--- src/rtl/rv_fetch_pkg.sv ---
// Shared definitions for the fetch queue unit and its queue storage.
// Holds the default address width, instruction word width, the canonical
// NOP encoding and the packed fetch-entry layout {pc, instr} that travels
// from the fetch PC register through the queue to decode.
package rv_fetch_pkg;

   localparam int XLEN_DEF = 64;
   localparam int INSTR_W  = 32;
   localparam logic [INSTR_W-1:0] NOP_INSTR = 32'h00000013;

   typedef struct packed {
      logic [XLEN_DEF-1:0] pc;
      logic [INSTR_W-1:0]  instr;
   } fetch_entry_t;

   // Width of one queue entry for a given address width.
   function automatic int entryWidth(input int xlen);
      return xlen + INSTR_W;
   endfunction

endpackage

--- src/rtl/ifq_fifo.sv ---
// ifq_fifo: synchronous FIFO holding fetched {pc, instr} entries.
// Flush has priority over push and pop and empties the queue in one edge.
// When full, a push is accepted only if a pop happens in the same cycle,
// so the slot being read out is reused by the incoming entry.
// The head is shown combinationally on dout and reads as zero when empty.
module ifq_fifo #(
   parameter int WIDTH = 96,
   parameter int DEPTH = 4
) (
   input  logic                     clk,
   input  logic                     reset_n,
   input  logic                     push,
   input  logic                     pop,
   input  logic                     flush,
   input  logic [WIDTH-1:0]         din,
   output logic [WIDTH-1:0]         dout,
   output logic [$clog2(DEPTH):0]   count,
   output logic                     full,
   output logic                     empty
);

   localparam int PW = $clog2(DEPTH);
   localparam int CW = PW + 1;

   logic [WIDTH-1:0] r_mem [DEPTH];
   logic [PW-1:0]    r_rdPtr;
   logic [PW-1:0]    r_wrPtr;
   logic [CW-1:0]    r_count;
   logic             w_doPush;
   logic             w_doPop;

   assign full  = (r_count == CW'(DEPTH));
   assign empty = (r_count == '0);
   assign count = r_count;

   // A pop needs something to pop; a push needs room, which a same-cycle
   // pop provides. Flush overrides both so a redirect never leaks entries.
   assign w_doPop  = pop  & ~flush & ~empty;
   assign w_doPush = push & ~flush & (~full | w_doPop);

   assign dout = empty ? '0 : r_mem[r_rdPtr];

   // Entry storage needs no reset: an entry is only ever visible after it
   // has been written, and the empty head is masked to zero above.
   always_ff @(posedge clk) begin
      if (w_doPush) begin
         r_mem[r_wrPtr] <= din;
      end
   end

   // Pointers and occupancy. Pointers are log2(DEPTH) bits so they wrap on
   // their own; occupancy moves only when exactly one of push/pop happens.
   always_ff @(posedge clk or negedge reset_n) begin
      if (!reset_n) begin
         r_rdPtr <= '0;
         r_wrPtr <= '0;
         r_count <= '0;
      end else if (flush) begin
         r_rdPtr <= '0;
         r_wrPtr <= '0;
         r_count <= '0;
      end else begin
         if (w_doPush) begin
            r_wrPtr <= r_wrPtr + PW'(1);
         end
         if (w_doPop) begin
            r_rdPtr <= r_rdPtr + PW'(1);
         end
         case ({w_doPush, w_doPop})
            2'b10:   r_count <= r_count + CW'(1);
            2'b01:   r_count <= r_count - CW'(1);
            default: r_count <= r_count;
         endcase
      end
   end

endmodule

--- src/rtl/fetch_queue_unit.sv ---
// fetch_queue_unit: sequential instruction fetch into an N-entry queue that
// feeds decode over a valid/ready handshake, with branch redirect + flush.
//
// Optional feature, macro FETCH_MISALIGN_CHECK_EN:
//   defined   - a redirect to a non word-aligned target still flushes and
//               loads the PC, but raises the sticky misalign_err and halts
//               fetching until an aligned redirect or reset.
//   undefined - misalign_err is tied low and fetching never halts; the low
//               PC bits are simply ignored when indexing instruction memory.
//
// The instruction memory image (IMEM_FILE) is placed into r_imem by the
// surrounding flow; this block only reads it combinationally, and addresses
// beyond the image alias back into it modulo IMEM_DEPTH.
module fetch_queue_unit
   import rv_fetch_pkg::*;
#(
   parameter int               XLEN       = XLEN_DEF,
   parameter int               IMEM_DEPTH = 16,
   parameter int               FQ_DEPTH   = 4,
   parameter logic [XLEN-1:0]  RESET_PC   = '0,
   parameter string            IMEM_FILE  = "instructions.hex"
) (
   input  logic                        clk,
   input  logic                        reset_n,
   input  logic                        redirect,
   input  logic [XLEN-1:0]             redirect_pc,
   output logic                        out_valid,
   input  logic                        out_ready,
   output logic [XLEN-1:0]             out_pc,
   output logic [INSTR_W-1:0]          out_instr,
   output logic [$clog2(FQ_DEPTH):0]   fq_count,
   output logic                        misalign_err
);

   localparam int IDXW = $clog2(IMEM_DEPTH);
   localparam int EW   = entryWidth(XLEN);

   logic [INSTR_W-1:0] r_imem [IMEM_DEPTH];
   logic [XLEN-1:0]    r_fetchPc;
   logic [IDXW-1:0]    w_idx;
   logic [EW-1:0]      w_pushData;
   logic [EW-1:0]      w_headData;
   logic               w_push;
   logic               w_pop;
   logic               w_full;
   logic               w_empty;
   logic               w_halted;

   // Word index drops the byte offset; upper PC bits fall away, which is
   // what makes out-of-range addresses alias into the image.
   assign w_idx      = r_fetchPc[IDXW+1:2];
   assign w_pushData = {r_fetchPc, r_imem[w_idx]};

   // Decode takes the head when it is valid and ready. A redirect in the
   // same cycle cancels that pop through the queue flush.
   assign w_pop  = out_valid & out_ready;
   assign w_push = ~redirect & ~w_halted & (~w_full | w_pop);

   assign out_valid = ~w_empty;
   assign out_pc    = w_headData[EW-1:INSTR_W];
   assign out_instr = w_headData[INSTR_W-1:0];

   ifq_fifo #(
      .WIDTH (EW),
      .DEPTH (FQ_DEPTH)
   ) u_ifq_fifo (
      .clk     (clk),
      .reset_n (reset_n),
      .push    (w_push),
      .pop     (w_pop),
      .flush   (redirect),
      .din     (w_pushData),
      .dout    (w_headData),
      .count   (fq_count),
      .full    (w_full),
      .empty   (w_empty)
   );

   // Fetch PC: a redirect loads the branch target outright (last redirect
   // wins when they come back to back); otherwise the PC steps one word
   // every time an instruction is actually pushed into the queue.
   always_ff @(posedge clk or negedge reset_n) begin
      if (!reset_n) begin
         r_fetchPc <= RESET_PC;
      end else if (redirect) begin
         r_fetchPc <= redirect_pc;
      end else if (w_push) begin
         r_fetchPc <= r_fetchPc + XLEN'(4);
      end
   end

`ifdef FETCH_MISALIGN_CHECK_EN
   logic r_misalignErr;
   logic r_halted;

   assign misalign_err = r_misalignErr;
   assign w_halted     = r_halted;

   // Every redirect re-evaluates alignment: a misaligned target raises the
   // error and stops fetching, an aligned one clears both and resumes.
   always_ff @(posedge clk or negedge reset_n) begin
      if (!reset_n) begin
         r_misalignErr <= 1'b0;
         r_halted      <= 1'b0;
      end else if (redirect) begin
         r_misalignErr <= |redirect_pc[1:0];
         r_halted      <= |redirect_pc[1:0];
      end
   end
`else
   assign misalign_err = 1'b0;
   assign w_halted     = 1'b0;
`endif

endmodule
--- config.mk ---
export PLATFORM = asap7
export DESIGN_NAME = fetch_queue_unit
export DESIGN_NICKNAME = d
export VERILOG_FILES = /design/src/rtl/rv_fetch_pkg.sv /design/src/rtl/ifq_fifo.sv /design/src/rtl/fetch_queue_unit.sv
export SDC_FILE = /design/constraint.sdc
export NUM_CORES = 1
export LEC_CHECK = 0
export BUFFER_PORTS_ARGS = -buffer_cell BUFx3_ASAP7_75t_R
export CELL_PAD_IN_SITES_DETAIL_PLACEMENT = 0
export CELL_PAD_IN_SITES_GLOBAL_PLACEMENT = 1
export CORE_UTILIZATION = 50
export CORNER = BC
export CTS_CLUSTER_SIZE = 25
export DETAILED_ROUTE_END_ITERATION = 10
export PLACE_DENSITY = 0.95
export SYNTH_ARGS = -nofsm -noshare
export SYNTH_HDL_FRONTEND = slang
export SYNTH_SLANG_ARGS = --single-unit
--- constraint.sdc ---
# times in ps, capacitances in fF
create_clock -name clk -period 480 [get_ports clk]
set_input_delay 48 -clock clk [delete_from_list [all_inputs] [get_ports clk]]
set_output_delay 48 -clock clk [all_outputs]
set_load 0.5 [all_outputs]
==> results by stage, run 1 <==
Final layout:
- The antenna diode count is 0.
- Leaving out fill and tap cells, the most frequent cell in the layout is NAND2x1_ASAP7_75t_R.
- The final standard cell count with taps included and fillers excluded is 2190.
- The final net count is 2082.
- From synthesis to final layout, the design area changed by 7.81%.
- The proportion of layout cells with a drive suffix above 1 is between 40% and 50%.
- In the layout the commonest cells are NAND2x1_ASAP7_75t_R, DFFHQNx1_ASAP7_75t_R, OA21x2_ASAP7_75t_R.

Power:
- Power spread over the standard cell area amounts to 12300 mW/mm².
- Summed over all cells, the static leakage comes to 157 nW.
- The worst-case IR drop observed on VDD is 4.34 mV.

Placed design:
- The number of port buffers is 135.
- The final weighted congestion in routability-driven placement is 0.590.
- In this run, placement finished with an instance count of 2100.
- Detailed placement finished with a half-perimeter wire length of 3.61 mm.

Floorplanning:
- During I/O placement, the number of pins put on the boundary was 169.
- The floorplan step set the die height to around 24 µm.
- The floorplan step defined a core boundary enclosing 491 µm².
- The die covers between 500 and 600 µm².
- The initial core utilization is 50.4%.
- The die is ~24 µm wide.
- The count of standard-cell rows is 82.

Yosys:
- The main combinational cell family by area after synthesis is compound AO/OA/AOI/OAI gates.
- The gate count of the mapped netlist is 1893.
- The post-synthesis cell area is 248 µm².
- The synthesized-area fraction occupied by ao, oa, aoi and oai cells is 26.5%.
- Summing the areas of all and, or, nand and nor instances in the mapped netlist gives 22.0% of the synthesized area.
- The share of the synthesized area in the top cell type is 30.1%.
- A synthesized cell averages 0.131 µm².
- During synthesis, Yosys emitted a total of 2 warnings.
- By area the synthesized netlist is led by DFFHQNx1_ASAP7_75t_R, DFFASRHQNx1_ASAP7_75t_R, NAND2x1_ASAP7_75t_R.
- Of the synthesized area, sequential elements account for 41.0%.
- The share of synthesized cell area in full adder, half adder and majority cells is 0%.
- The synthesized design contains 327 register bits.
- Synthesis instantiated 37 different standard cells from the library.
- The cell type with the highest aggregate area in the netlist is DFFHQNx1_ASAP7_75t_R.
- The share of synthesized flip-flops with an asynchronous set or reset is a little over a fifth.
- Of the total synthesized cell area, the portion taken by XOR and XNOR cells is 1.17%.
- In the synthesized netlist the dominant register cell turns out to be DFFHQNx1_ASAP7_75t_R.

Timing:
- The final-report hold violation count is 0.
- Setup repair after global routing left no endpoint under its margin.
- Setup violations remaining at the end of the flow were counted as 0.
- In the finished design, the share of the clock period the worst path needs comes to 77.3%.
- For the final database, setup skew stands at 8.91 ps.
- Derived from the worst setup path, the maximum achievable clock frequency is 2.69 GHz.
- For the pin with the worst max-slew slack, the measured transition is 257 ps.
- The routed design could run at a clock period as short as 371 ps.
- The setup TNS is 0 ps.
- The final max-slew violation count is 0.
- The headroom to the max-slew limit is 19.8%.

Route:
- The number of routed nets with antenna violations is 0.
- In this run, the number of DRC markers left after iteration 0 of detailed routing was 340.
- The final route contains approximately 17000 vias.
- For this run, the detailed router's first-pass iteration total came to 4.
- The routed length on M4 is roughly 600 µm.
- In the final routing, the length of wire on M2 measures 1.91 mm.
- In the routed design, unresolved DRC markers number 0.
- The detailed-route vias per instance is 7.95.
- Dividing the detail-routed wire length by the instance count gives 2.46 µm.
- In the detailed route, the total length drawn on M3 is 2.73 mm.
- The aggregate routed wire length is roughly 5.4 mm.

Global routing:
- The largest net degree at the start of global routing is 74.
- Global routing consumed, over all layers together, between 10% and 20% of the routing resources.
- In the global route stage, M2 resource usage came out at roughly a quarter.
- The first global-routing pass estimated 8.30 mm of wire.
- The via count of the first global-routing pass is 15600.
- The layer flagged by global routing as most heavily used is M2.
- The total overflow left after global routing is 0.
- For this run, global-route usage on M4 was measured as 2.04%.
- For this run, global-route usage on M3 was measured as 23.0%.

Min path:
- The path class of the tightest hold or removal check is input pin to async pin.

Job:
- Max-cap violations in this run came to 0.

Critical path:
- The library cell contributing the largest single delay on the critical path is OR2x2_ASAP7_75t_R.
- The total buffers and inverters traversed by the critical path is 2.
- In this run the worst path has a maximum fanout of 67.
- Traced cell by cell, the critical path runs through INVx1 -> OR2x2 -> OA21x2 -> BUFx3.
- STA puts the critical path data arrival time at 323 ps.
- At the worst endpoint, the required time is ~430 ps.
- The kind of capture point of the worst setup path is a primary output.
- By startpoint and endpoint, the worst setup path is classified as flip-flop to primary output.
- The launching element type of the critical path is a flip-flop.
- Grouping stages by cell kind, the critical path spends the most delay in simple AND/OR/NAND/NOR gates.
- For this run, the slowest stage of the critical path takes just under 90 ps.

Clocking:
- The clock transition at the register clock pins on the worst setup and hold paths after CTS is 15 ps.
- The latest clock arrival within the worst-skew pair is 69 ps.
- In this run, CTS created clock tree buffers numbering 18.
- The maximum number of buffers from clock root to sink is 3.
- The clock tree root buffer cell is BUFx8_ASAP7_75t_R.
- The number of sinks driven by the clock tree is 327.
- The count of H-tree levels built during CTS is 1.
- The quantity of gates resized following cts is 0.
- TritonCTS built the clock tree.

Outcome:
- The run finished with clean final reports.
==> synthesized netlist by cell type (all sizes together) (27+ instances only) <==
master     number
AND2          142
DFFASRHQN      71
NAND2         283
DFFHQN        256
AO21           36
BUF           220
OR3            34
AOI21         113
INV           151
OR4            63
OAI21          27
OA21          220
OA211         139
==> state kept, by name, indices dropped and copies added, names as in the netlist <==
signal,flops
r_fetchPc,64
u_ifq_fifo.count,3
u_ifq_fifo.r_mem,256
u_ifq_fifo.r_rdPtr,2
u_ifq_fifo.r_wrPtr,2
==> routing by layer <==
metal / vias up / part of all wire [%]
M4: 160 / 11
M6: 2 / 0
M5: 2 / 2.6
M1: 6457 / -
M3: 1170 / 51
M7: - / 0.019
M2: 9628 / 36
==> cell type report <==
cell class | count | area, µm²
repair buffers | 219 | 18.8
clock buffers | 29 | 7.19
multi-input cells | 1193 | 123
clock inverters | 3 | 0.452
well taps | 164 | 4.78
tie cells | 104 | 4.55
fillers | 2391 | 224
inverters | 151 | 6.62
flip-flops and latches | 327 | 102
==> cell families (layout without fill, tap and decap cells) <==
| logic type | count (synthesis) | after routing |
|---|---|---|
| AND/OR/NAND/NOR | 598 | 598 |
| XOR/XNOR | 18 | 18 |
| flip-flops | 327 | 327 |
| AO/OA/AOI/OAI | 577 | 577 |
| other | 2 | 104 |
| buffers and inverters | 371 | 402 |
==> worst paths after layout <==
kind | depth (start not counted) | slack (ps) | endpoint | start
max | 4 | 109 | out_pc[26] | u_ifq_fifo.count[0]
max in group asynchronous | 2 | 405 | r_fetchPc[22] | reset_n
min reg2reg | 1 | 36 | u_ifq_fifo.r_mem[2][43] | u_ifq_fifo.r_mem[2][43]
max reg2reg | 6 | 134 | u_ifq_fifo.r_mem[1][70] | u_ifq_fifo.count[0]
min | 2 | 0.7 | r_fetchPc[11] | reset_n
min in group clk | 3 | 3 | r_fetchPc[19] | redirect_pc[19]
==> timing repair <==
item	in CTS	in global routing
hold buffers	45	13
setup buffers	0	0
hold endpoints to repair	45	21
==> where the power goes <==
part | internal [W] | leakage (nW) | switching [W] | total, W
Clock | 0.000418 | 7.19 | 0.000361 | 0.000779
Sequential | 0.00142 | 45.7 | 0.000206 | 0.00163
Combinational | 0.000511 | 104 | 0.000372 | 0.000884
Total | 0.00235 | 157 | 0.000939 | 0.00329
==> metrics by stage <==
step	setup WS, ps	total power (W)	area [µm²]	util (%)	hold WS, ps
floorplan	239	0.00236	252	-	31.1
global placement	171	0.00251	255	51.9	36.1
detailed placement	169	0.00253	255	51.9	36.5
CTS	117	0.00329	266	54.1	0.196
global route	99.6	0.00338	267	54.3	0.558
finish	109	0.00329	267	54.3	0.695
Power figures use the tool's default switching activity.
==> inputs of run 2 (changes only) <==
--- a/config.mk
+++ b/config.mk
@@ -8,11 +8,11 @@
 export BUFFER_PORTS_ARGS = -buffer_cell BUFx3_ASAP7_75t_R
 export CELL_PAD_IN_SITES_DETAIL_PLACEMENT = 0
 export CELL_PAD_IN_SITES_GLOBAL_PLACEMENT = 1
-export CORE_UTILIZATION = 50
+export CORE_UTILIZATION = 48
 export CORNER = BC
 export CTS_CLUSTER_SIZE = 25
 export DETAILED_ROUTE_END_ITERATION = 10
-export PLACE_DENSITY = 0.95
+export PLACE_DENSITY = 0.93
 export SYNTH_ARGS = -nofsm -noshare
 export SYNTH_HDL_FRONTEND = slang
 export SYNTH_SLANG_ARGS = --single-unit
==> constraint.sdc (replaced) <==
# times in ps, capacitances in fF
create_clock -name clk -period 360 [get_ports clk]
set_input_delay 36 -clock clk [delete_from_list [all_inputs] [get_ports clk]]
set_output_delay 36 -clock clk [all_outputs]
set_load 0.5 [all_outputs]
==> run 2 against run 1 <==
Against the previous run: the run now ends with negative hold slack unresolved; utilization is 0.48 points lower; clock power is 35% higher; register-to-register slack worse by 91 ps; clock skew is 0.66 ps lower; critical endpoint is now out_pc[28]; highest routed layer unchanged.
==> results by stage, run 2 (same netlist as run 1, synthesis figures left out) <==
Timing:
- Counting I/O delays and the setup requirement, the final critical path takes 331 ps.
- The headroom to the max-slew limit is 14.8%.
- Summed over all failing endpoints, the final setup total negative slack is 0 ps.
- Final hold analysis gives a worst-case slack of -0.157 ps.
- The final-report hold violation count is 1.
- The slew of the pin with the lowest slew margin is 273 ps.
- The fmax is 3.02 GHz.
- Setup repair after global routing left no endpoint under its margin.
- The total of endpoints with negative setup slack in the final report is 0.
- The worst clock skew is 8.25 ps.
- After layout, the worst path uses 91.9% of the clock period.
- The final max-slew violation count is 0.

Power:
- The relative contribution of sequential cells to total power is about half.
- The power density over cell area is between 15000 and 20000 mW/mm².
- The share of total power consumed by net switching is 28.6%.
- The leakage power of the design is 162 nW.
- The completed layout was analyzed and its total power is 0.00441 W.
- IR analysis of the VDD net gives a maximum drop of ~6.4 mV.
- The internal portion of the total power is 0.00315 W.
- For this design the total switching power over the nets is 0.00126 W.
- Combinational cells account for 27.0% of the total power.
- Of the total power, the clock network draws 23.8%.

Final layout:
- The area growth from synthesis to layout is 10.5%.
- Excluding fillers, the count of instances in the completed layout stands at 2279.
- The final net count is roughly 2200.
- Measured on the finished design, the core utilization comes to between 50% and 60%.
- The repair_antennas step left the layout with diodes totalling 0.
- The library cell used most frequently in the layout, excluding fill and tap cells, is NAND2x1_ASAP7_75t_R.
- The register bank with the most flops is u_ifq_fifo.r_mem.
- Of the cells placed in the final design, the portion with a size suffix greater than 1 is 42.6%.
- The library cells used most frequently in the layout, excluding fill and tap cells, are NAND2x1_ASAP7_75t_R, DFFHQNx1_ASAP7_75t_R, OA21x2_ASAP7_75t_R.
- The register with the most flip-flops in the layout has 256 of them.

Route:
- The routed length on M4 is 599 µm.
- After detailed routing, the wire length on M2 is 2.05 mm.
- The routed length per placed instance is approximately 2.4 µm.
- The first routing iteration left 341 violations.
- The via total after detailed routing is 17600.
- The detail route stage leaves a number of antenna-violating nets equal to 0.
- The first-pass detailed-route iteration total is 4.
- The wire length on M3 is 2.77 mm.
- The detailed-route vias per instance is 7.72.
- The aggregate routed wire length is 5.54 mm.
- The number of remaining DRC errors is 0.

Clocking:
- The count of H-tree levels built during CTS is 1.
- The clock reaches the later pin of the worst-skew pair after 69 ps.
- Counting every sink on the clock net gives 327.
- Clock-pin slew was measured on the worst setup and hold paths at 20 ps.
- The clock tree from TritonCTS is built.
- The clock buffer count from CTS is 18.
- Counting along the longest clock path gives a buffer depth of 3.
- The number of setup buffers added after CTS is 0.
- The post-cts hold buffer count is 127.
- Post-CTS repair changed the size of 0 cells.
- The clock tree root buffer cell is BUFx8_ASAP7_75t_R.

Floorplanning:
- The core region area is 508 µm².
- The initialized floorplan defines 83 standard-cell rows.
- The die span in x is 24.7 µm.
- During I/O placement, the number of pins put on the boundary was roughly 170.
- The die height is 24.7 µm.
- The initial core utilization is 48.7%.
- The area of the die is 611 µm².

Placed design:
- Routability-driven placement finished with a final weighted congestion of 0.583.
- The HPWL after detailed placement is around 3.8 mm.
- In this run, placement finished with an instance count of 2117.
- The number of port buffers is 135.

Min path:
- The tightest min-delay check is of the input pin to flip-flop type.
- The worst hold path was traced through 2 stages.

Global routing:
- The via count of the first global-routing pass is 16000.
- The overall routing resource usage is a little over a tenth.
- The largest net degree at the start of global routing is between 70 and 80.
- For this run the aggregate overflow at the end of global routing stands at 0.
- The wire length of the first global-routing pass is about 8.5 mm.

Outcome:
- The run finished, with violations left.
- The final reports fail on negative hold slack.

Critical path:
- The launching element type of the critical path is a flip-flop.
- Walking the worst path, the cells encountered are BUFx6f -> NAND2x1 -> OA211x2 -> OA21x2 -> BUFx3.
- The data arrival time of the worst path is 295 ps.
- The kind of critical path is flip-flop to primary output.
- In this design, the stage delay of the slowest critical-path cell is 73 ps.
- Measured in cells, the most critical reg-to-reg path has a length of 6.
- For this design, the slowest cell found on the critical path is DFFASRHQNx1_ASAP7_75t_R.
- The largest fanout on the critical path is 56.
- STA classifies the critical path endpoint as a primary output.
- Data on the critical path is required at its endpoint by 324 ps.

Job:
- Across the run, the number of max-cap violations was 0.
[run 2: layout make-up]
cell class / instances / area, µm²
well taps: 166 / 4.84
multi-input cells: 1193 / 123
tie cells: 104 / 4.55
repair buffers: 306 / 25.6
flip-flops and latches: 327 / 102
clock buffers: 27 / 7.13
clock inverters: 5 / 0.408
fillers: 2502 / 234
inverters: 151 / 6.62
[run 2: through the flow]
stage          cell area [µm²]  setup slack, ps  hold WS [ps]
3_5_place_dp               257             61.5          36.5
3_3_place_gp               257             63.6          36.1
2_1_floorplan              252              119          19.1
4_1_cts                    274             40.8        0.0765
5_1_grt                    274             27.7        0.0600
6_report                   274             29.3        -0.157
[run 2: path summary, 6_finish.rpt]
| check | endpoint | slack [ps] | start |
|---|---|---|---|
| hold / removal | u_ifq_fifo.r_rdPtr[0] | -0.2 | redirect |
| setup reg to reg | r_fetchPc[54] | 43 | r_fetchPc[2] |
| setup / recovery | out_pc[28] | 29 | u_ifq_fifo.r_rdPtr[0] |
| max in group asynchronous | r_fetchPc[42] | 272 | reset_n |
| min in group asynchronous | r_fetchPc[8] | 3 | reset_n |
| hold reg to reg | u_ifq_fifo.r_mem[2][40] | 36 | u_ifq_fifo.r_mem[2][40] |
[run 2: metal layers]
layer | share of wire (%) | track usage [%] | up-vias
M7 | 0.018 | 0 | -
M6 | 0 | 0 | 2
M5 | 2.2 | 1.80 | 2
M4 | 11 | 1.94 | 139
M3 | 50 | 22.4 | 1105
M2 | 37 | 25.9 | 9716
M1 | - | - | 6631
[run 2: power by group through the flow]
stage          logic (W)  registers, W  clock network, W
2_1_floorplan    0.00102       0.00213                 0
3_3_place_gp     0.00114       0.00221                 0
3_5_place_dp     0.00115       0.00221                 0
4_1_cts          0.00119       0.00217           0.00105
5_1_grt          0.00125       0.00219           0.00109
6_report         0.00119       0.00217           0.00105
[run 2: critical path: cells and delay by family, from the launching register on]
| kind | cells | cell delay [ps] |
|---|---|---|
| DFF | 1 | 73 |
| and+or+nand+nor | 1 | 28 |
| buffers and inverters | 2 | 43 |
| AOI/OAI and AO/OA | 2 | 39 |
==> inputs of run 3 (changes only) <==
--- a/config.mk
+++ b/config.mk
@@ -12,6 +12,7 @@
 export CORNER = BC
 export CTS_CLUSTER_SIZE = 25
 export DETAILED_ROUTE_END_ITERATION = 10
+export MAX_ROUTING_LAYER = M5
 export PLACE_DENSITY = 0.93
 export SYNTH_ARGS = -nofsm -noshare
 export SYNTH_HDL_FRONTEND = slang
==> run 3 against run 2 <==
Against the previous run: the run now ends clean; sequential share of layout area is 0.053 points higher; sequential power hardly changed; register-to-register slack better by 8 ps; utilization is 0.077 points lower; global-route usage is 3.1 points higher; largest power group unchanged.
==> results by stage, run 3 (same netlist as run 1, synthesis figures left out) <==
Global routing:
- The most congested layer reported by global routing is M2.
- The M4 global-route usage is around 1.8%.
- The via count of the first global-routing pass came to about 16000.
- The M3 global-route usage is 22.3%.
- The remaining global-route overflow is 0.
- In the global route stage, M2 resource usage came out at 25.6%.
- The largest net degree at the start of global routing is 72.
- For this run, the total global-route usage over all layers was measured as ~14%.
- The wire length of the first global-routing pass is 8.45 mm.

Clocking:
- The count of H-tree levels built during CTS is 1.
- The clock passes through at most 3 buffers.
- The clock tree from TritonCTS is built.
- Once the clock tree was built, the resizer swapped 0 gates to a different size.
- The post-cts hold buffer count is 124.
- The clock buffer count from CTS is 18.
- Counting every sink on the clock net gives around 330.
- The number of setup buffers added after CTS is 0.
- The clock tree root buffer cell is BUFx8_ASAP7_75t_R.
- Clock-pin slew was measured on the worst setup and hold paths at 19 ps.
- The latest clock arrival within the worst-skew pair is 69 ps.

Critical path:
- The worst flop-to-flop path endpoint is r_fetchPc[29].
- The reg-to-reg setup timing slack is 52 ps.
- The data arrival time of the worst path is 285 ps.
- The number of cells on the worst reg-to-reg path is 6.
- STA classifies the critical path startpoint as a flip-flop.
- The data required time at the worst endpoint is 324 ps.
- The largest fanout on the critical path is 39.
- In this run the critical register-to-register path is launched from r_fetchPc[2].
- By startpoint and endpoint, the worst setup path is classified as flip-flop to primary output.
- The worst setup path is captured at a primary output.

Final layout:
- The flip-flop count of the largest register after layout is 256.
- After filler insertion, the fill cell instance count of the layout stands at roughly 2500.
- In the layout the commonest cells are NAND2x1_ASAP7_75t_R, DFFHQNx1_ASAP7_75t_R, OA21x2_ASAP7_75t_R.
- The library cell used most frequently in the layout, excluding fill and tap cells, is NAND2x1_ASAP7_75t_R.
- The final net count is 2162.
- Relative to the synthesized area, the layout overhead comes to 10.4%.
- The finished cells cover 273 µm².
- Cells with a size suffix above 1 make up between 40% and 50% of the layout.
- The register bank with the most flops is u_ifq_fifo.r_mem.
- The repair_antennas step left the layout with diodes totalling 0.
- Cells fill 53.8% of the core in the end.

Min path:
- The worst hold path begins at redirect_pc[56].
- Along the worst hold path, the cell count comes to 5.
- The type of the most critical hold path is input pin to flip-flop.
- The worst-case hold path end point is r_fetchPc[56].

Route:
- The number of routed nets with antenna violations is 0.
- The routed length per placed instance is around 2.4 µm.
- The via total after detailed routing is 17600.
- Dividing the detail-routed via count by the number of cells gives 7.74.
- After detailed routing, the number of remaining DRC violations is 0.
- The number of design-rule violations left by the first detailed-router iteration is 416.
- The first-pass detailed-route iteration total is 4.
- The final layout contains routed wiring with a total length of 5.51 mm.

Timing:
- Setup repair after global routing left no endpoint under its margin.
- The final worst hold slack is 0.738 ps.
- Setup violations remaining at the end of the flow were counted as 0.
- The worst clock skew is 7.48 ps.
- The shortest period the worst path allows is 321 ps.
- The final-report hold violation count is 0.
- The headroom to the max-slew limit is 36.5%.
- The setup TNS is 0 ps.
- The setup slack of the critical path after layout is 39.1 ps.
- The final max-slew violation count was 0.
- Static timing analysis puts the maximum clock frequency at approximately 3.1 GHz.
- The portion of the clock cycle consumed by the worst path in the final layout is between 80% and 90%.
- At the pin with the least slew margin, the transition time is approximately 200 ps.

Power:
- VDD sags by at most 5.90 mV.
- The power density over cell area is approximately 16000 mW/mm².
- For this design the static power due to leakage is 162 nW.

Floorplanning:
- The count of standard-cell rows is 83.
- The core region is ~510 µm².
- Once the floorplan was initialized, standard cells occupied approximately 49% of the core.
- The die height is 24.7 µm.
- 169 I/O pins were placed.
- The floorplan step defined a die boundary enclosing 611 µm².
- The die is 24.7 µm wide.

Placed design:
- Routability-driven placement finished with a final weighted congestion of around 0.65.
- The sum of net half-perimeters after detailed placement is 3.73 mm.
- At the placement stage, the worst setup path has a slack of 61.9 ps.
- Once placement finished, the instance area stood at 256 µm².
- Input and output buffers added on the ports amount to 135.

Job:
- Across the run, the number of max-cap violations was 0.

Outcome:
- The run finished with clean final reports.
[run 3: cell count changes in the layout (fill, tap and decap cells not counted)]
cell,before,now
INVx3_ASAP7_75t_R,3,2
BUFx3_ASAP7_75t_R,163,159
BUFx2_ASAP7_75t_R,133,130
BUFx4f_ASAP7_75t_R,1,2
INVx5_ASAP7_75t_R,1,0
BUFx12_ASAP7_75t_R,3,4
[run 3: area by class of cell]
| type | count | area [µm²] | share of cell area, % |
|---|---|---|---|
| tie cells | 104 | 4.55 | 1.66 |
| repair buffers | 299 | 25.1 | 9.17 |
| multi-input cells | 1193 | 123 | 45.0 |
| flip-flops and latches | 327 | 102 | 37.2 |
| clock inverters | 3 | 0.233 | 0.0853 |
| inverters | 151 | 6.62 | 2.42 |
| clock buffers | 29 | 7.48 | 2.74 |
| well taps | 166 | 4.84 | 1.77 |
[run 3: worst max-delay path by stage]
stage,from,end,slack (ps),depth (start not counted)
6_report,u_ifq_fifo.r_rdPtr[1],out_pc[24],39,5
5_1_grt,u_ifq_fifo.r_rdPtr[1],out_pc[42],22,5
4_1_cts,u_ifq_fifo.r_rdPtr[1],out_pc[26],37,5
3_5_place_dp,r_fetchPc[2],r_fetchPc[29],62,6
3_3_place_gp,r_fetchPc[2],r_fetchPc[29],64,6
2_1_floorplan,r_fetchPc[5],r_fetchPc[33],119,7
[run 3: power breakdown]
group / total (W) / switching [W] / internal, W
logic: 0.00119 / 0.000504 / 0.000685
clock network: 0.00107 / 0.000488 / 0.000583
registers: 0.00217 / 0.000272 / 0.00190
[run 3: per-stage QoR]
| step | instances | total power [W] |
|---|---|---|
| CTS | 2269 | 0.00443 |
| floorplan | 1995 | 0.00315 |
| detailed placement | 2113 | 0.00337 |
| global route | 2272 | 0.00455 |
| finish | 2272 | 0.00443 |
| global placement | 2113 | 0.00334 |
[run 3: layer usage]
layer / routed length (µm) / up-vias / part of all wire [%]
M1: - / 6617 / -
M2: 2050 / 9645 / 37
M3: 2740 / 1170 / 50
M4: 606 / 145 / 11
M5: 117 / 0 / 2.1
M6: 0 / 0 / 0
M7: 0 / - / 0
[run 3: worst max-delay path: stages (launching register included)]
cell and delay, ps:
DFFASRHQNx1_ASAP7_75t_R 43, INVx1_ASAP7_75t_R 47, BUFx6f_ASAP7_75t_R 37, OA211x2_ASAP7_75t_R 42
OA21x2_ASAP7_75t_R 18, BUFx3_ASAP7_75t_R 13
